<file path="config.mk">
export PLATFORM = ihp-sg13g2
export DESIGN_NAME = fir_output_conditioner
export DESIGN_NICKNAME = d
export VERILOG_FILES = /design/src/rtl/fir_post_pkg.sv /design/src/rtl/sync_fifo.sv /design/src/rtl/fir_output_conditioner.sv
export SDC_FILE = /design/constraint.sdc
export NUM_CORES = 1
export LEC_CHECK = 0
export BUFFER_PORTS_ARGS = -buffer_cell sg13g2_buf_4
export CAP_MARGIN = 20
export CORE_AREA = 24 24 167 170
export CTS_CLUSTER_SIZE = 4
export DETAILED_ROUTE_END_ITERATION = 10
export DIE_AREA = 0 0 191 194
export HOLD_SLACK_MARGIN = 0.03
export MAX_ROUTING_LAYER = Metal4
export PLACE_DENSITY = 0.83
export SYNTH_ARGS = -nofsm -noshare
export SYNTH_HDL_FRONTEND = slang
export SYNTH_HIERARCHICAL = 1
export SYNTH_SLANG_ARGS = --single-unit
export TNS_END_PERCENT = 10
</file>
<file path="constraint.sdc">
create_clock -name Clk_i -period 4.9 [get_ports Clk_i]
set_clock_uncertainty 0.2 [all_clocks]
set_input_delay 0.98 -clock Clk_i [delete_from_list [all_inputs] [get_ports Clk_i]]
set_output_delay 0.98 -clock Clk_i [all_outputs]
set_load 0.02 [all_outputs]
</file>
<file path="src/rtl/fir_post_pkg.sv">
`default_nettype none
// ---------------------------------------------------------------------------
// fir_post_pkg: shared widths and rounding/saturation helpers for the
// FIR output conditioner.                                    Rev 1.0
// ---------------------------------------------------------------------------
package fir_post_pkg;

  localparam int ACC_WIDTH = 48;
  localparam int OUT_WIDTH = 18;

  typedef struct packed {
    logic signed [ACC_WIDTH:0] max;
    logic signed [ACC_WIDTH:0] min;
  } sat_lim_t;

  // One guard bit above the accumulator keeps the rounding bias from wrapping.
  function automatic logic signed [ACC_WIDTH:0] round_shift(
    input logic signed [ACC_WIDTH-1:0] value,
    input int                          shift
  );
    logic signed [ACC_WIDTH:0] ext;
    logic signed [ACC_WIDTH:0] bias;
    ext  = {value[ACC_WIDTH-1], value};
    bias = {{ACC_WIDTH{1'b0}}, 1'b1} << (shift - 1);
    return (ext + bias) >>> shift;
  endfunction

  function automatic sat_lim_t sat_limits(input int width);
    sat_lim_t                  lim;
    logic signed [ACC_WIDTH:0] one;
    one     = {{ACC_WIDTH{1'b0}}, 1'b1};
    lim.max = (one <<< (width - 1)) - one;
    lim.min = -(one <<< (width - 1));
    return lim;
  endfunction

endpackage
`default_nettype wire

</file>
<file path="src/rtl/sync_fifo.sv">
`default_nettype none
// ---------------------------------------------------------------------------
// sync_fifo: show-ahead FIFO with synchronous clear and async active-low
// reset.                                                     Rev 1.0
// ---------------------------------------------------------------------------
module sync_fifo #(
  parameter int Width = 18,
  parameter int Depth = 4
) (
  input  logic             clk_i,
  input  logic             rst_n_i,
  input  logic             clr_i,
  input  logic             push_i,
  input  logic [Width-1:0] data_i,
  input  logic             pop_i,
  output logic [Width-1:0] data_o,
  output logic             full_o,
  output logic             empty_o
);

  localparam int AW = $clog2(Depth);

  logic [Width-1:0] mem_q [Depth];
  logic [AW:0]      wr_ptr_q;
  logic [AW:0]      rd_ptr_q;
  logic             do_push;
  logic             do_pop;

  // Extra pointer bit distinguishes full from empty when indices match.
  always_comb begin
    empty_o = (wr_ptr_q == rd_ptr_q);
    full_o  = (wr_ptr_q[AW] != rd_ptr_q[AW]) &&
              (wr_ptr_q[AW-1:0] == rd_ptr_q[AW-1:0]);
    do_pop  = pop_i && !empty_o;
    do_push = push_i && (!full_o || do_pop);
    data_o  = mem_q[rd_ptr_q[AW-1:0]];
  end

  always_ff @(posedge clk_i or negedge rst_n_i) begin
    if (!rst_n_i) begin
      wr_ptr_q <= '0;
      rd_ptr_q <= '0;
      for (int i = 0; i < Depth; i++) begin
        mem_q[i] <= '0;
      end
    end else if (clr_i) begin
      wr_ptr_q <= '0;
      rd_ptr_q <= '0;
    end else begin
      if (do_push) begin
        mem_q[wr_ptr_q[AW-1:0]] <= data_i;
        wr_ptr_q                <= wr_ptr_q + 1'b1;
      end
      if (do_pop) begin
        rd_ptr_q <= rd_ptr_q + 1'b1;
      end
    end
  end

endmodule
`default_nettype wire

</file>
<file path="src/rtl/fir_output_conditioner.sv">
`default_nettype none
// ---------------------------------------------------------------------------
// fir_output_conditioner: decimate, round, rescale and saturate the FIR
// accumulator stream into a small valid/ready output FIFO.   Rev 1.0
// ---------------------------------------------------------------------------
module fir_output_conditioner
  import fir_post_pkg::*;
#(
  parameter int DecimFactor = 4,
  parameter int ShiftRight  = 17,
  parameter int OutWidth    = OUT_WIDTH,
  parameter int FifoDepth   = 4
) (
  input  logic                 Clk_i,
  input  logic                 Rst_n_i,
  input  logic [ACC_WIDTH-1:0] Data_i,
  input  logic                 DataValid_i,
  input  logic                 Clear_i,
  output logic [OutWidth-1:0]  Data_o,
  output logic                 DataValid_o,
  input  logic                 DataReady_i,
  output logic                 SatFlag_o,
  output logic                 Overflow_o
);

  localparam int                        CNT_W    = (DecimFactor > 1) ? $clog2(DecimFactor) : 1;
  localparam logic [CNT_W-1:0]          CNT_LAST = CNT_W'(DecimFactor - 1);
  localparam sat_lim_t                  LIM      = sat_limits(OutWidth);
  localparam logic signed [ACC_WIDTH:0] SAT_MAX  = LIM.max;
  localparam logic signed [ACC_WIDTH:0] SAT_MIN  = LIM.min;

  logic [CNT_W-1:0]          dec_cnt_q;
  logic [CNT_W-1:0]          dec_cnt_d;
  logic                      keep;
  logic                      s1_valid_q;
  logic signed [ACC_WIDTH:0] s1_data_q;
  logic                      s2_valid_q;
  logic [OutWidth-1:0]       s2_data_q;
  logic [OutWidth-1:0]       sat_data;
  logic                      sat_hit;
  logic                      sat_q;
  logic                      ovf_q;
  logic                      fifo_full;
  logic                      fifo_empty;
  logic                      fifo_pop;

  always_comb begin
    keep      = DataValid_i && (dec_cnt_q == '0);
    dec_cnt_d = dec_cnt_q;
    if (DataValid_i) begin
      dec_cnt_d = (dec_cnt_q == CNT_LAST) ? '0 : dec_cnt_q + 1'b1;
    end
  end

  always_comb begin
    sat_data = s1_data_q[OutWidth-1:0];
    sat_hit  = 1'b0;
    if (s1_data_q > SAT_MAX) begin
      sat_data = SAT_MAX[OutWidth-1:0];
      sat_hit  = 1'b1;
    end else if (s1_data_q < SAT_MIN) begin
      sat_data = SAT_MIN[OutWidth-1:0];
      sat_hit  = 1'b1;
    end
  end

  assign fifo_pop    = DataValid_o && DataReady_i;
  assign DataValid_o = !fifo_empty;
  assign SatFlag_o   = sat_q;
  assign Overflow_o  = ovf_q;

  // Clear outranks everything, including a strobe arriving in the same cycle.
  always_ff @(posedge Clk_i or negedge Rst_n_i) begin
    if (!Rst_n_i) begin
      dec_cnt_q  <= '0;
      s1_valid_q <= 1'b0;
      s1_data_q  <= '0;
      s2_valid_q <= 1'b0;
      s2_data_q  <= '0;
      sat_q      <= 1'b0;
      ovf_q      <= 1'b0;
    end else if (Clear_i) begin
      dec_cnt_q  <= '0;
      s1_valid_q <= 1'b0;
      s2_valid_q <= 1'b0;
      sat_q      <= 1'b0;
      ovf_q      <= 1'b0;
    end else begin
      dec_cnt_q  <= dec_cnt_d;
      s1_valid_q <= keep;
      if (keep) begin
        s1_data_q <= round_shift($signed(Data_i), ShiftRight);
      end
      s2_valid_q <= s1_valid_q;
      if (s1_valid_q) begin
        s2_data_q <= sat_data;
      end
      sat_q <= sat_q | (s1_valid_q & sat_hit);
      ovf_q <= ovf_q | (s2_valid_q & fifo_full & ~fifo_pop);
    end
  end

  sync_fifo #(
    .Width (OutWidth),
    .Depth (FifoDepth)
  ) u_fifo (
    .clk_i   (Clk_i),
    .rst_n_i (Rst_n_i),
    .clr_i   (Clear_i),
    .push_i  (s2_valid_q),
    .data_i  (s2_data_q),
    .pop_i   (fifo_pop),
    .data_o  (Data_o),
    .full_o  (fifo_full),
    .empty_o (fifo_empty)
  );

endmodule
`default_nettype wire
</file>
==> out/metrics.cfg, run 1 <==
[run_status]
status = finished with violations
violations = max-fanout violations

[placed_design]
dp_cells = 662
preCtsSetupSlack_ns = 1.66
io_buffer_count = 57
gp_congestion = 0.611
dpl_cell_area_um2 = 12900
place_hpwl_mm = 15.7

[yosys]
yosysUniqueCellTypes = 32
synth_most_common_cell = dfrbpq_1
syn_nets = 633
synth-main-ff-cell = dfrbpq_1
yosysWarnings = 4
syn-instance-count = 580
ys_seq_elements = 134
ys_seq_area_share_pct = 54.4
yosys.area.top_type_share_pct = 54.4
yosys.area.top_type = dfrbpq_1
netlist_area_um2 = 12100
ys_top_cells_by_count = dfrbpq_1 (134), mux2_1 (73), nand2_1 (64), o21ai_1 (48), nand3_1 (41)
avgSynthCellArea_um2 = 20.8
synthTopCellsByArea = dfrbpq_1 (54%), mux2_1 (11%), mux4_1 (5.7%)

[clock_tree]
clk_pin_slew_worst_paths_ns = 0.02
tritoncts = built
cts_root_buf = buf_8
cts_sinks = 134
clk_path_buf_depth = 3
insertion_delay_ns = 0.36
cts_resized = 0
cts_buffers = 49
htree_levels = 5
cts_setup_buffers = 0
cts_hold_buf = 0

[min_path]
min_path_cells = 2
hp-class = flop to flop

[pwr]
combPwrFrac_pct = 10.6
finalPower_mw = 3.58
power.internal_mw = 2.90
seqPwrFrac_pct = 51.4
p_per_area_nw_per_um2 = 248
p_clk_share_pct = 38.1
ir_drop_mv = 2.04
p_sw_mw = 0.681
p_sw_share_pct = 19.0
leakage_nw = 474

[finish]
final_area_um2 = 14500
insertedDiodeCount = 0
drive_above_1_share_pct = 15.6
layout.nets = 766
syn2layout_area_growth_pct = 19.8
final_util_pct = 72.5
stdcell_count = 717

[setup_path]
critical_path.max_fanout = 8
crit_path_end_kind = flop
path_common_cell = buf_1
path_cells = xor2_1 > nor3_1 > nor2b_1 > nor4_2 > buf_1 > or3_1 > buf_1 > buf_1 > mux2_1
slowest_stage = nor3_1
path_class = flop to flop
critPathLaunchType = flop
cp.required_ns = 4.94
r2r_slack_ns = 1.88
critical-path-max-stage-delay_ns = 0.45
r2r_cells = 9
arrival_ns = 3.06

[floorplan]
rows = 37
start_util_pct = 60.5
die_w_um = 191
tapCellCount = 0
ios = 74
fp.dieH_um = 194
die_area_um2 = 37100
core_um2 = 19900

[timing]
fin_setup_tns_ns = 0
rsz0062_at_grt = false
drv_fanout = 1
hold_violations = 0
max_freq_ghz = 0.331
setup_viol = 0
max-slew-margin-rel_pct = 61.7
drv_slew = 0
holdWs_ns = 0.0896
setup_ws_ns = 1.88
timing.final.crit_share_pct = 61.6
period_needed_ns = 3.02
max_slew.worst_pin.slew_ns = 0.961

[routing]
routed_wl_mm = 22.8
wl_metal2_mm = 12.7
wl_metal3_mm = 9.17
drt_first_iter_violations = 437
ant_nets = 0
dr_wl_metal4_mm = 1.00
drc = 0
firstDrtPassIters = 5
drt-wirelength-per-cell_um = 31.8
detail_route.vias_per_cell = 7.12
dr_total_vias = 5104

[global_route]
grt_max_degree = 17
grt_first_pass_wirelength_mm = 36.5
grt_pass1_vias = 5346
antenna_found_initial = 0
gr-total-overflow = 0
grt.total_usage_pct = 11.8

[run]
max_cap_violations = 0

-- registers in the layout, indices dropped and copies added, names as in the netlist --
name,flops
u_fifo/mem_q,72
Overflow_o,1
s1_data_q,32
u_fifo/rd_ptr_q,3
u_fifo/wr_ptr_q,3
s1_valid_q,1
dec_cnt_q,2
SatFlag_o,1
s2_data_q,18
s2_valid_q,1
-- critical path, delay by kind of cell (launching register included) --
kind	cells	cell delay, ns
and+or+nand+nor	4	1.26
buffers and inverters	3	0.71
DFF	1	0.32
xor gates and xnor gates	1	0.21
muxes	1	0.20
-- area by class of cell --
class | instances | area (um^2)
inverter | 17 | 92.5
timing repair buffer | 118 | 1270
clock inverter | 6 | 32.7
clock buffer | 49 | 1500
fill | 749 | 5470
sequential | 134 | 6560
multi-input combinational | 393 | 5000
-- cell families (layout without fill, tap and decap cells) --
group,Yosys count,after routing,share of synthesized area [%]
AND/OR/NAND/NOR,201,201,16.0
buffers and inverters,53,190,4.19
flip-flops,134,134,54.4
multiplexers,91,91,16.7
XOR/XNOR,18,18,2.16
AO/OA/AOI/OAI,83,83,6.57
-- cells in the final DEF (no fill, tap or decap), types with 5 or more instances in the layout --
cell	count
xnor2_1	10
nand4_1	26
nand3_1	41
xor2_1	8
nor3_1	5
or4_1	8
o21ai_1	48
buf_8	33
buf_1	61
nand2_1	64
inv_1	23
nor4_1	9
and3_1	11
a21oi_1	24
buf_4	57
buf_16	16
or3_1	7
nor2_1	12
a21o_1	11
mux2_1	73
dfrbpq_1	134
mux4_1	18
-- path summary, 6_finish.rpt --
check                                        end               start
worst max-delay path             u_fifo/mem_q[7]  u_fifo/rd_ptr_q[1]
worst min-delay path                s1_data_q[3]        s1_data_q[3]
worst max register to register   u_fifo/mem_q[7]  u_fifo/rd_ptr_q[1]
worst min register to register      s1_data_q[3]        s1_data_q[3]
max in group asynchronous           s1_data_q[6]             Rst_n_i
min in group asynchronous       u_fifo/mem_q[31]             Rst_n_i
-- power groups by stage --
stage,Clock (mW),Sequential [mW],Combinational (mW)
floorplan,0,1.81,0.220
global placement,0,1.83,0.364
detailed placement,0,1.84,0.374
CTS,1.37,1.84,0.385
global route,1.42,1.86,0.415
finish,1.36,1.84,0.379
-- layer usage --
metal	vias to the layer above	GRT usage (%)	share of wire [%]
Metal5	-	-	0
Metal3	168	11.8	40
Metal2	2420	23.4	55
Metal1	2516	-	-
Metal4	0	0.221	4.4
Note: power is estimated with default switching activity, not from simulation.
==> run 2, diff against run 1 <==
- CORE_AREA: 24 24 167 170 -> 24 24 169 172
- DIE_AREA: 0 0 191 194 -> 0 0 193 196
- PLACE_DENSITY: 0.83 -> 0.81
- clock period: 4.9 -> 3.15 ns (I/O delays scaled with it)
==> run 2 against run 1 <==
Effect of this change: the flow still finishes with violations (max-fanout violations); sequential power rose by 55%; flip-flop and latch count did not move; die area rose by 2.1%; critical path type is now flop to output port; largest power group unchanged.
==> out/metrics.cfg, run 2 (same netlist as run 1, synthesis figures left out) <==
[timing]
period_needed_ns = 2.65
setup_viol = 0  ; unchanged
drv_slew = 0  ; unchanged
fin_setup_tns_ns = 0  ; unchanged
timing.final.crit_share_pct = 84.0
max_freq_ghz = 0.378
drv_fanout = 1  ; unchanged
hold_violations = 0  ; unchanged
holdWs_ns = 0.0807  ; -0.00898 ns
max-slew-margin-rel_pct = 73.9  ; +12 points
max_slew.worst_pin.slew_ns = 0.654  ; -0.307 ns
rsz0062_at_grt = false

[routing]
wl_metal2_mm = 11.2  ; -12%
routed_wl_mm = 21.3  ; -6.7%
ant_nets = 0  ; unchanged
dr_total_vias = 5009  ; -1.9%
wl_metal3_mm = 9.22  ; +0.53%
firstDrtPassIters = 5  ; unchanged
drt_first_iter_violations = 273  ; -38%
drc = 0  ; unchanged
top_layer = Metal4
dr_wl_metal4_um = 892  ; -11%
detail_route.vias_per_cell = 6.93  ; -2.7%
drt-wirelength-per-cell_um = 29.5  ; -7.4%

[setup_path]
critical-path-max-stage-delay_ns = 0.32  ; -0.13 ns
critical_path.max_fanout = 8  ; unchanged
slowest_stage = buf_1
path_common_cell = buf_1
path_cells = buf_1 > buf_1 > buf_1 > mux4_1 > buf_4
critPathLaunchType = flop
crit_path_end_kind = output port
arrival_ns = 1.82  ; -1.24 ns
path_class = flop to output port
cp.required_ns = 2.32  ; -2.62 ns

[pwr]
p_per_area_nw_per_um2 = 382  ; +54%
leakage_nw = 517  ; +9.2%
ir_drop_mv = 2.41  ; +18%

[floorplan]
tapCellCount = 0  ; unchanged
rows = 38  ; +2.7%
start_util_pct = 58.0  ; -2.6 points
ios = 74  ; unchanged
die_w_um = 193  ; +1.0%
die_area_um2 = 37800  ; +2.1%
core_um2 = 20800  ; +4.4%
fp.dieH_um = 196  ; +1.0%

[min_path]
hp-class = flop to flop

[run_status]
violations = max-fanout violations
status = finished with violations

[placed_design]
gp_congestion = 0.616  ; +0.93%
dp_cells = 668  ; +0.91%
place_hpwl_mm = 15.6  ; -0.64%
io_buffer_count = 57  ; unchanged
dpl_cell_area_um2 = 13000  ; +0.51%

[global_route]
gr-total-overflow = 0  ; unchanged
grt_first_pass_wirelength_mm = 34.1  ; -6.5%
grt_max_degree = 17  ; unchanged
grt_pass1_vias = 5229  ; -2.2%
grt.total_usage_pct = 10.6  ; -1.1 points
antenna_found_initial = 0  ; unchanged

[run]
max_cap_violations = 0  ; unchanged

[clock_tree]
cts_buffers = 49  ; unchanged
clk_pin_slew_worst_paths_ns = 0.02  ; about the same
cts_sinks = 134  ; unchanged
cts_root_buf = buf_8
clk_path_buf_depth = 3  ; unchanged
insertion_delay_ns = 0.36  ; about the same
tritoncts = built
htree_levels = 5  ; unchanged
cts_resized = 0  ; unchanged
cts_setup_buffers = 0  ; unchanged
cts_hold_buf = 0  ; unchanged

[finish]
multi_input_area_um2 = 5000  ; unchanged
final_util_pct = 69.8  ; -2.8 points
final_area_um2 = 14500  ; +0.45%
regArea_um2 = 6560  ; unchanged
drive_above_1_share_pct = 16.0  ; +0.42 points
final_common_cell = dfrbpq_1
stdcell_count = 723  ; +0.84%
layout.nets = 772  ; +0.78%
largest_reg_flops = 72  ; unchanged
final_cell_mix = dfrbpq_1 (134), mux2_1 (73), nand2_1 (64), buf_1 (63), buf_4 (57)
insertedDiodeCount = 0  ; unchanged
largest_register = u_fifo/mem_q
fill_cells = 864  ; +15%
syn2layout_area_growth_pct = 20.4
top_regs = u_fifo/mem_q: 72 flops, s1_data_q: 32 flops, s2_data_q: 18 flops

run 2: routing by layer:
metal / vias up / GRT usage, %
Metal1: 2527 / -
Metal4: 0 / 0.185
Metal3: 154 / 11.8
Metal5: - / -
Metal2: 2328 / 19.7
run 2: critical path: cells and delay by family, from the launching register on:
family,cells,cell delay (ns)
buf+inv,4,0.95
mux,1,0.31
flops,1,0.19
run 2: cell type report:
type                       instances  share of cell area [%]
inverter                          17                   0.637
multi-input combinational        393                    34.4
timing repair buffer             124                    9.19
clock buffer                      49                    10.4
clock inverter                     6                   0.225
sequential                       134                    45.2
run 2: worst paths after layout:
path	to	slack [ns]	cells past startpoint	startpoint
worst max-delay path	Data_o[15]	0.50	5	u_fifo/rd_ptr_q[0]
worst min-delay path	s1_data_q[1]	0.08	2	s1_data_q[1]
worst max register to register	u_fifo/mem_q[65]	0.57	9	u_fifo/rd_ptr_q[1]
worst min register to register	s1_data_q[1]	0.08	2	s1_data_q[1]
max in group asynchronous	u_fifo/mem_q[53]	1.64	5	Rst_n_i
min in group asynchronous	u_fifo/mem_q[21]	0.40	2	Rst_n_i
run 2: metrics by stage:
step           power, mW  setup WS, ns
2_1_floorplan       3.15          1.20
3_3_place_gp        3.42         0.672
3_5_place_dp        3.45         0.622
4_1_cts             5.58         0.496
5_1_grt             5.74         0.418
6_report            5.55         0.505
run 2: where the power goes:
group          internal, mW  switching [mW]
logic                 0.309           0.263
clock network          1.51           0.611
registers              2.70           0.159
==> run 3, diff against run 2 <==
- ABC_AREA: unset -> 1
- CORE_AREA: 24 24 169 172 -> 24 24 177 180
- DIE_AREA: 0 0 193 196 -> 0 0 201 204
- PLACE_DENSITY: 0.81 -> 0.77
- clock period: 3.15 -> 2.3 ns (I/O delays scaled with it)
==> run 3 against run 2 <==
Effect of this change: the flow finishes with violations (max-fanout violations, negative setup slack); combinational power increased by 31%; synthesized area rose by 0.39%; sequential power is 31% higher; total power is 34% higher; register-to-register slack got worse by 0.27 ns; die area is 8.4% higher; via count up 13%; synthesized cell count grew 30%; cell count is 29% higher; non-clock buffer count grew 41; critical path depth is 13 higher; critical path type is now input pin to flop.
==> out/metrics.cfg, run 3 <==
[routing]
routed_wl_mm = 22.9  ; +7.4%
detail_route.vias_per_cell = 6.05  ; -13%
dr_total_vias = 5665  ; +13%
ant_nets = 0  ; unchanged
drc = 0  ; unchanged
drt-wirelength-per-cell_um = 24.4  ; -17%
firstDrtPassIters = 4  ; -1
drt_first_iter_violations = 266  ; -2.6%

[finish]
largest_reg_flops = 72  ; unchanged
drive_above_1_share_pct = 16.2  ; +0.20 points
insertedDiodeCount = 0  ; unchanged
final_area_um2 = 14800  ; +1.8%
syn2layout_area_growth_pct = 22.0
layout.nets = 985  ; +28%
top_regs = u_fifo/mem_q: 72 flops, s1_data_q: 32 flops, s2_data_q: 18 flops
largest_register = u_fifo/mem_q
stdcell_count = 936  ; +29%
final_common_cell = dfrbpq_1
final_cell_mix = dfrbpq_1 (134), nand2_1 (126), buf_1 (103), o21ai_1 (101), inv_1 (97)

[setup_path]
critPathLaunchType = input pin
crit_path_end_kind = flop
path_cells = buf_16 > nand2_2 > nor3_2 > nand4_1 > nor3_2 > nand4_1 > nor3_2 > nand4_1 > nor3_2 > nand4_1 > nor3_2 > nand3_1 > nor2_2 > nand3_1 > nand2_1 > nand2_1 > nand2_2 > nand2_1
path_class = input pin to flop
path_common_cell = nor3_2
cp.required_ns = 2.35  ; +0.03 ns
critical_path_buf_inv_count = 1  ; -3
path_delay_family = simple AND/OR/NAND/NOR gates
critical-path-max-stage-delay_ns = 0.18  ; -0.14 ns
arrival_ns = 2.36  ; +0.54 ns
critical_path.max_fanout = 3  ; -5
slowest_stage = nand4_1

[clock_tree]
cts_setup_buffers = 0  ; unchanged
tritoncts = built
cts_sinks = 134  ; unchanged
cts_buffers = 49  ; unchanged
clk_path_buf_depth = 3  ; unchanged
cts_hold_buf = 0  ; unchanged
insertion_delay_ns = 0.37  ; about the same
clk_pin_slew_worst_paths_ns = 0.02  ; about the same
cts_root_buf = buf_8
htree_levels = 5  ; unchanged

[yosys]
synth_xor_area_share_pct = 2.76  ; +0.59 points
synth-simple-area-share_pct = 22.3  ; +6.2 points
yosysUniqueCellTypes = 30  ; -6.3%
ys_seq_area_share_pct = 54.2  ; -0.21 points
yosys.area.top_type = dfrbpq_1
netlist_area_um2 = 12100  ; +0.39%
yosys.area.top_type_share_pct = 54.2  ; -0.21 points
synth-main-ff-cell = dfrbpq_1
synthMuxAreaShare_pct = 0.150  ; -17 points
avgSynthCellArea_um2 = 16.1  ; -23%
synth_most_common_cell = dfrbpq_1
synthTopCellsByArea = dfrbpq_1 (54%), nand2_1 (7.6%), o21ai_1 (7.6%)
ys_top_cells_by_count = dfrbpq_1 (134), nand2_1 (127), o21ai_1 (101), inv_1 (92), nand3_1 (46)
ys_seq_elements = 134  ; unchanged
synth_comb_area_leader = simple AND/OR/NAND/NOR gates
syn_nets = 806  ; +27%
syn-instance-count = 753  ; +30%
yosysWarnings = 4  ; unchanged
synth-compound-area-share_pct = 11.7  ; +5.1 points

[global_route]
grt_max_degree = 17  ; unchanged
grt.total_usage_pct = 10.4  ; -0.22 points
antenna_found_initial = 0  ; unchanged
gr-total-overflow = 0  ; unchanged
grt_pass1_vias = 5897  ; +13%
grt_first_pass_wirelength_mm = 36.9  ; +8.1%

[placed_design]
io_buffer_count = 57  ; unchanged
dp_cells = 881  ; +32%
place_hpwl_mm = 16.9  ; +8.5%
preCtsSetupSlack_ns = -0.370  ; -0.992 ns
gp_congestion = 0.628  ; +1.9%
dpl_cell_area_um2 = 13200  ; +1.2%

[timing]
max_slew.worst_pin.slew_ns = 0.296  ; -0.358 ns
setup_viol = 1  ; +1
setup_ws_ns = -0.00905  ; -0.514 ns
fin_setup_tns_ns = -0.00905  ; -0.00905 ns
rsz0062_at_grt = true
max_freq_ghz = 0.433
hold_violations = 0  ; unchanged
drv_fanout = 1  ; unchanged
timing.final.crit_share_pct = 100
drv_slew = 0  ; unchanged
max-slew-margin-rel_pct = 88.2  ; +14 points
period_needed_ns = 2.31

[run_status]
violations = max-fanout violations, negative setup slack
status = finished with violations

[run]
max_cap_violations = 0  ; unchanged

[floorplan]
die_w_um = 201  ; +4.1%
die_area_um2 = 41000  ; +8.4%
tapCellCount = 0  ; unchanged
core_um2 = 23100  ; +11%
start_util_pct = 52.5  ; -5.5 points
fp.dieH_um = 204  ; +4.1%
rows = 40  ; +5.3%
ios = 74  ; unchanged

[pwr]
p_per_area_nw_per_um2 = 501  ; +31%
ir_drop_mv = 5.09  ; +110%
leakage_nw = 629  ; +22%

[min_path]
hp-class = input pin to flop

[run 3: cell types whose count changed in the layout (fill, tap and decap cells not counted), sizes merged, moves of 10 or more]
cell	change
nand2	+91
inv	+76
mux2	-72
o21ai	+53
buf	+41
nor2	+31
nand2b	+22
a22oi	+18
mux4	-18
nand4	-17
nor3	+13
xnor2	+10
[run 3: power breakdown]
part           switching, mW  total [mW]  internal (mW)
Clock                  0.832        2.90           2.07
Sequential             0.179        3.76           3.59
Combinational          0.399       0.751          0.351
[run 3: cell type report]
class / instances / area [um^2]
clock inverters: 6 / 32.7
repair buffers: 165 / 1700
clock buffers: 49 / 1500
multi-input cells: 489 / 4470
fillers: 1133 / 8290
inverters: 93 / 517
flip-flops and latches: 134 / 6560
[run 3: repair_timing]
action / in CTS / in global routing
setup endpoints to repair: 1 / 19
pin swaps: 0 / 0
gates resized for setup: 1 / 11
[run 3: worst reg2reg max path: stages, from the launching register on]
cell and delay (ns):
dfrbpq_1 0.28, xor2_1 0.15, nor2_1 0.06, nand2_1 0.08, inv_1 0.06, nor2b_1 0.19
inv_1 0.07, nand3_1 0.08, nand2_1 0.07, nor2b_1 0.08, buf_1 0.19, buf_1 0.19
nand2_1 0.09, o21ai_1 0.06
[run 3: layer usage]
layer | share of wire, % | wire (um) | GRT usage [%]
Metal5 | 0 | 0 | -
Metal4 | 3.1 | 716 | 0.181
Metal3 | 45 | 10200 | 12.0
Metal2 | 52 | 11900 | 18.7
[run 3: through the flow]
stage               total power [mW]  utilization [%]  hold slack (ns)
finish                          7.41             64.1           0.0713
CTS                             7.43             63.7           0.0540
detailed placement              4.52             57.0           0.0788
global placement                4.48             57.0           0.0753
floorplan                       4.15                -           0.0649
global route                    7.66             64.1           0.0636
[run 3: logic make-up after synthesis]
logic type      Yosys count
compound gates          151
mux                       1
xor+xnor                 23
simple gates            314
flops                   134
buf+inv                 130
[run 3: path summary, 6_finish.rpt]
| check | start | end | slack, ns | cells past startpoint |
|---|---|---|---|---|
| setup / recovery | Data_i[16] | s1_data_q[30] | -0.009 | 18 |
| hold / removal | Clear_i | u_fifo/rd_ptr_q[0] | 0.07 | 2 |
| setup reg to reg | u_fifo/rd_ptr_q[0] | u_fifo/mem_q[42] | 0.30 | 13 |
| hold reg to reg | u_fifo/mem_q[64] | u_fifo/mem_q[64] | 0.09 | 2 |
| max in group asynchronous | Rst_n_i | u_fifo/mem_q[41] | 1.23 | 4 |
| min in group asynchronous | Rst_n_i | u_fifo/mem_q[47] | 0.11 | 1 |
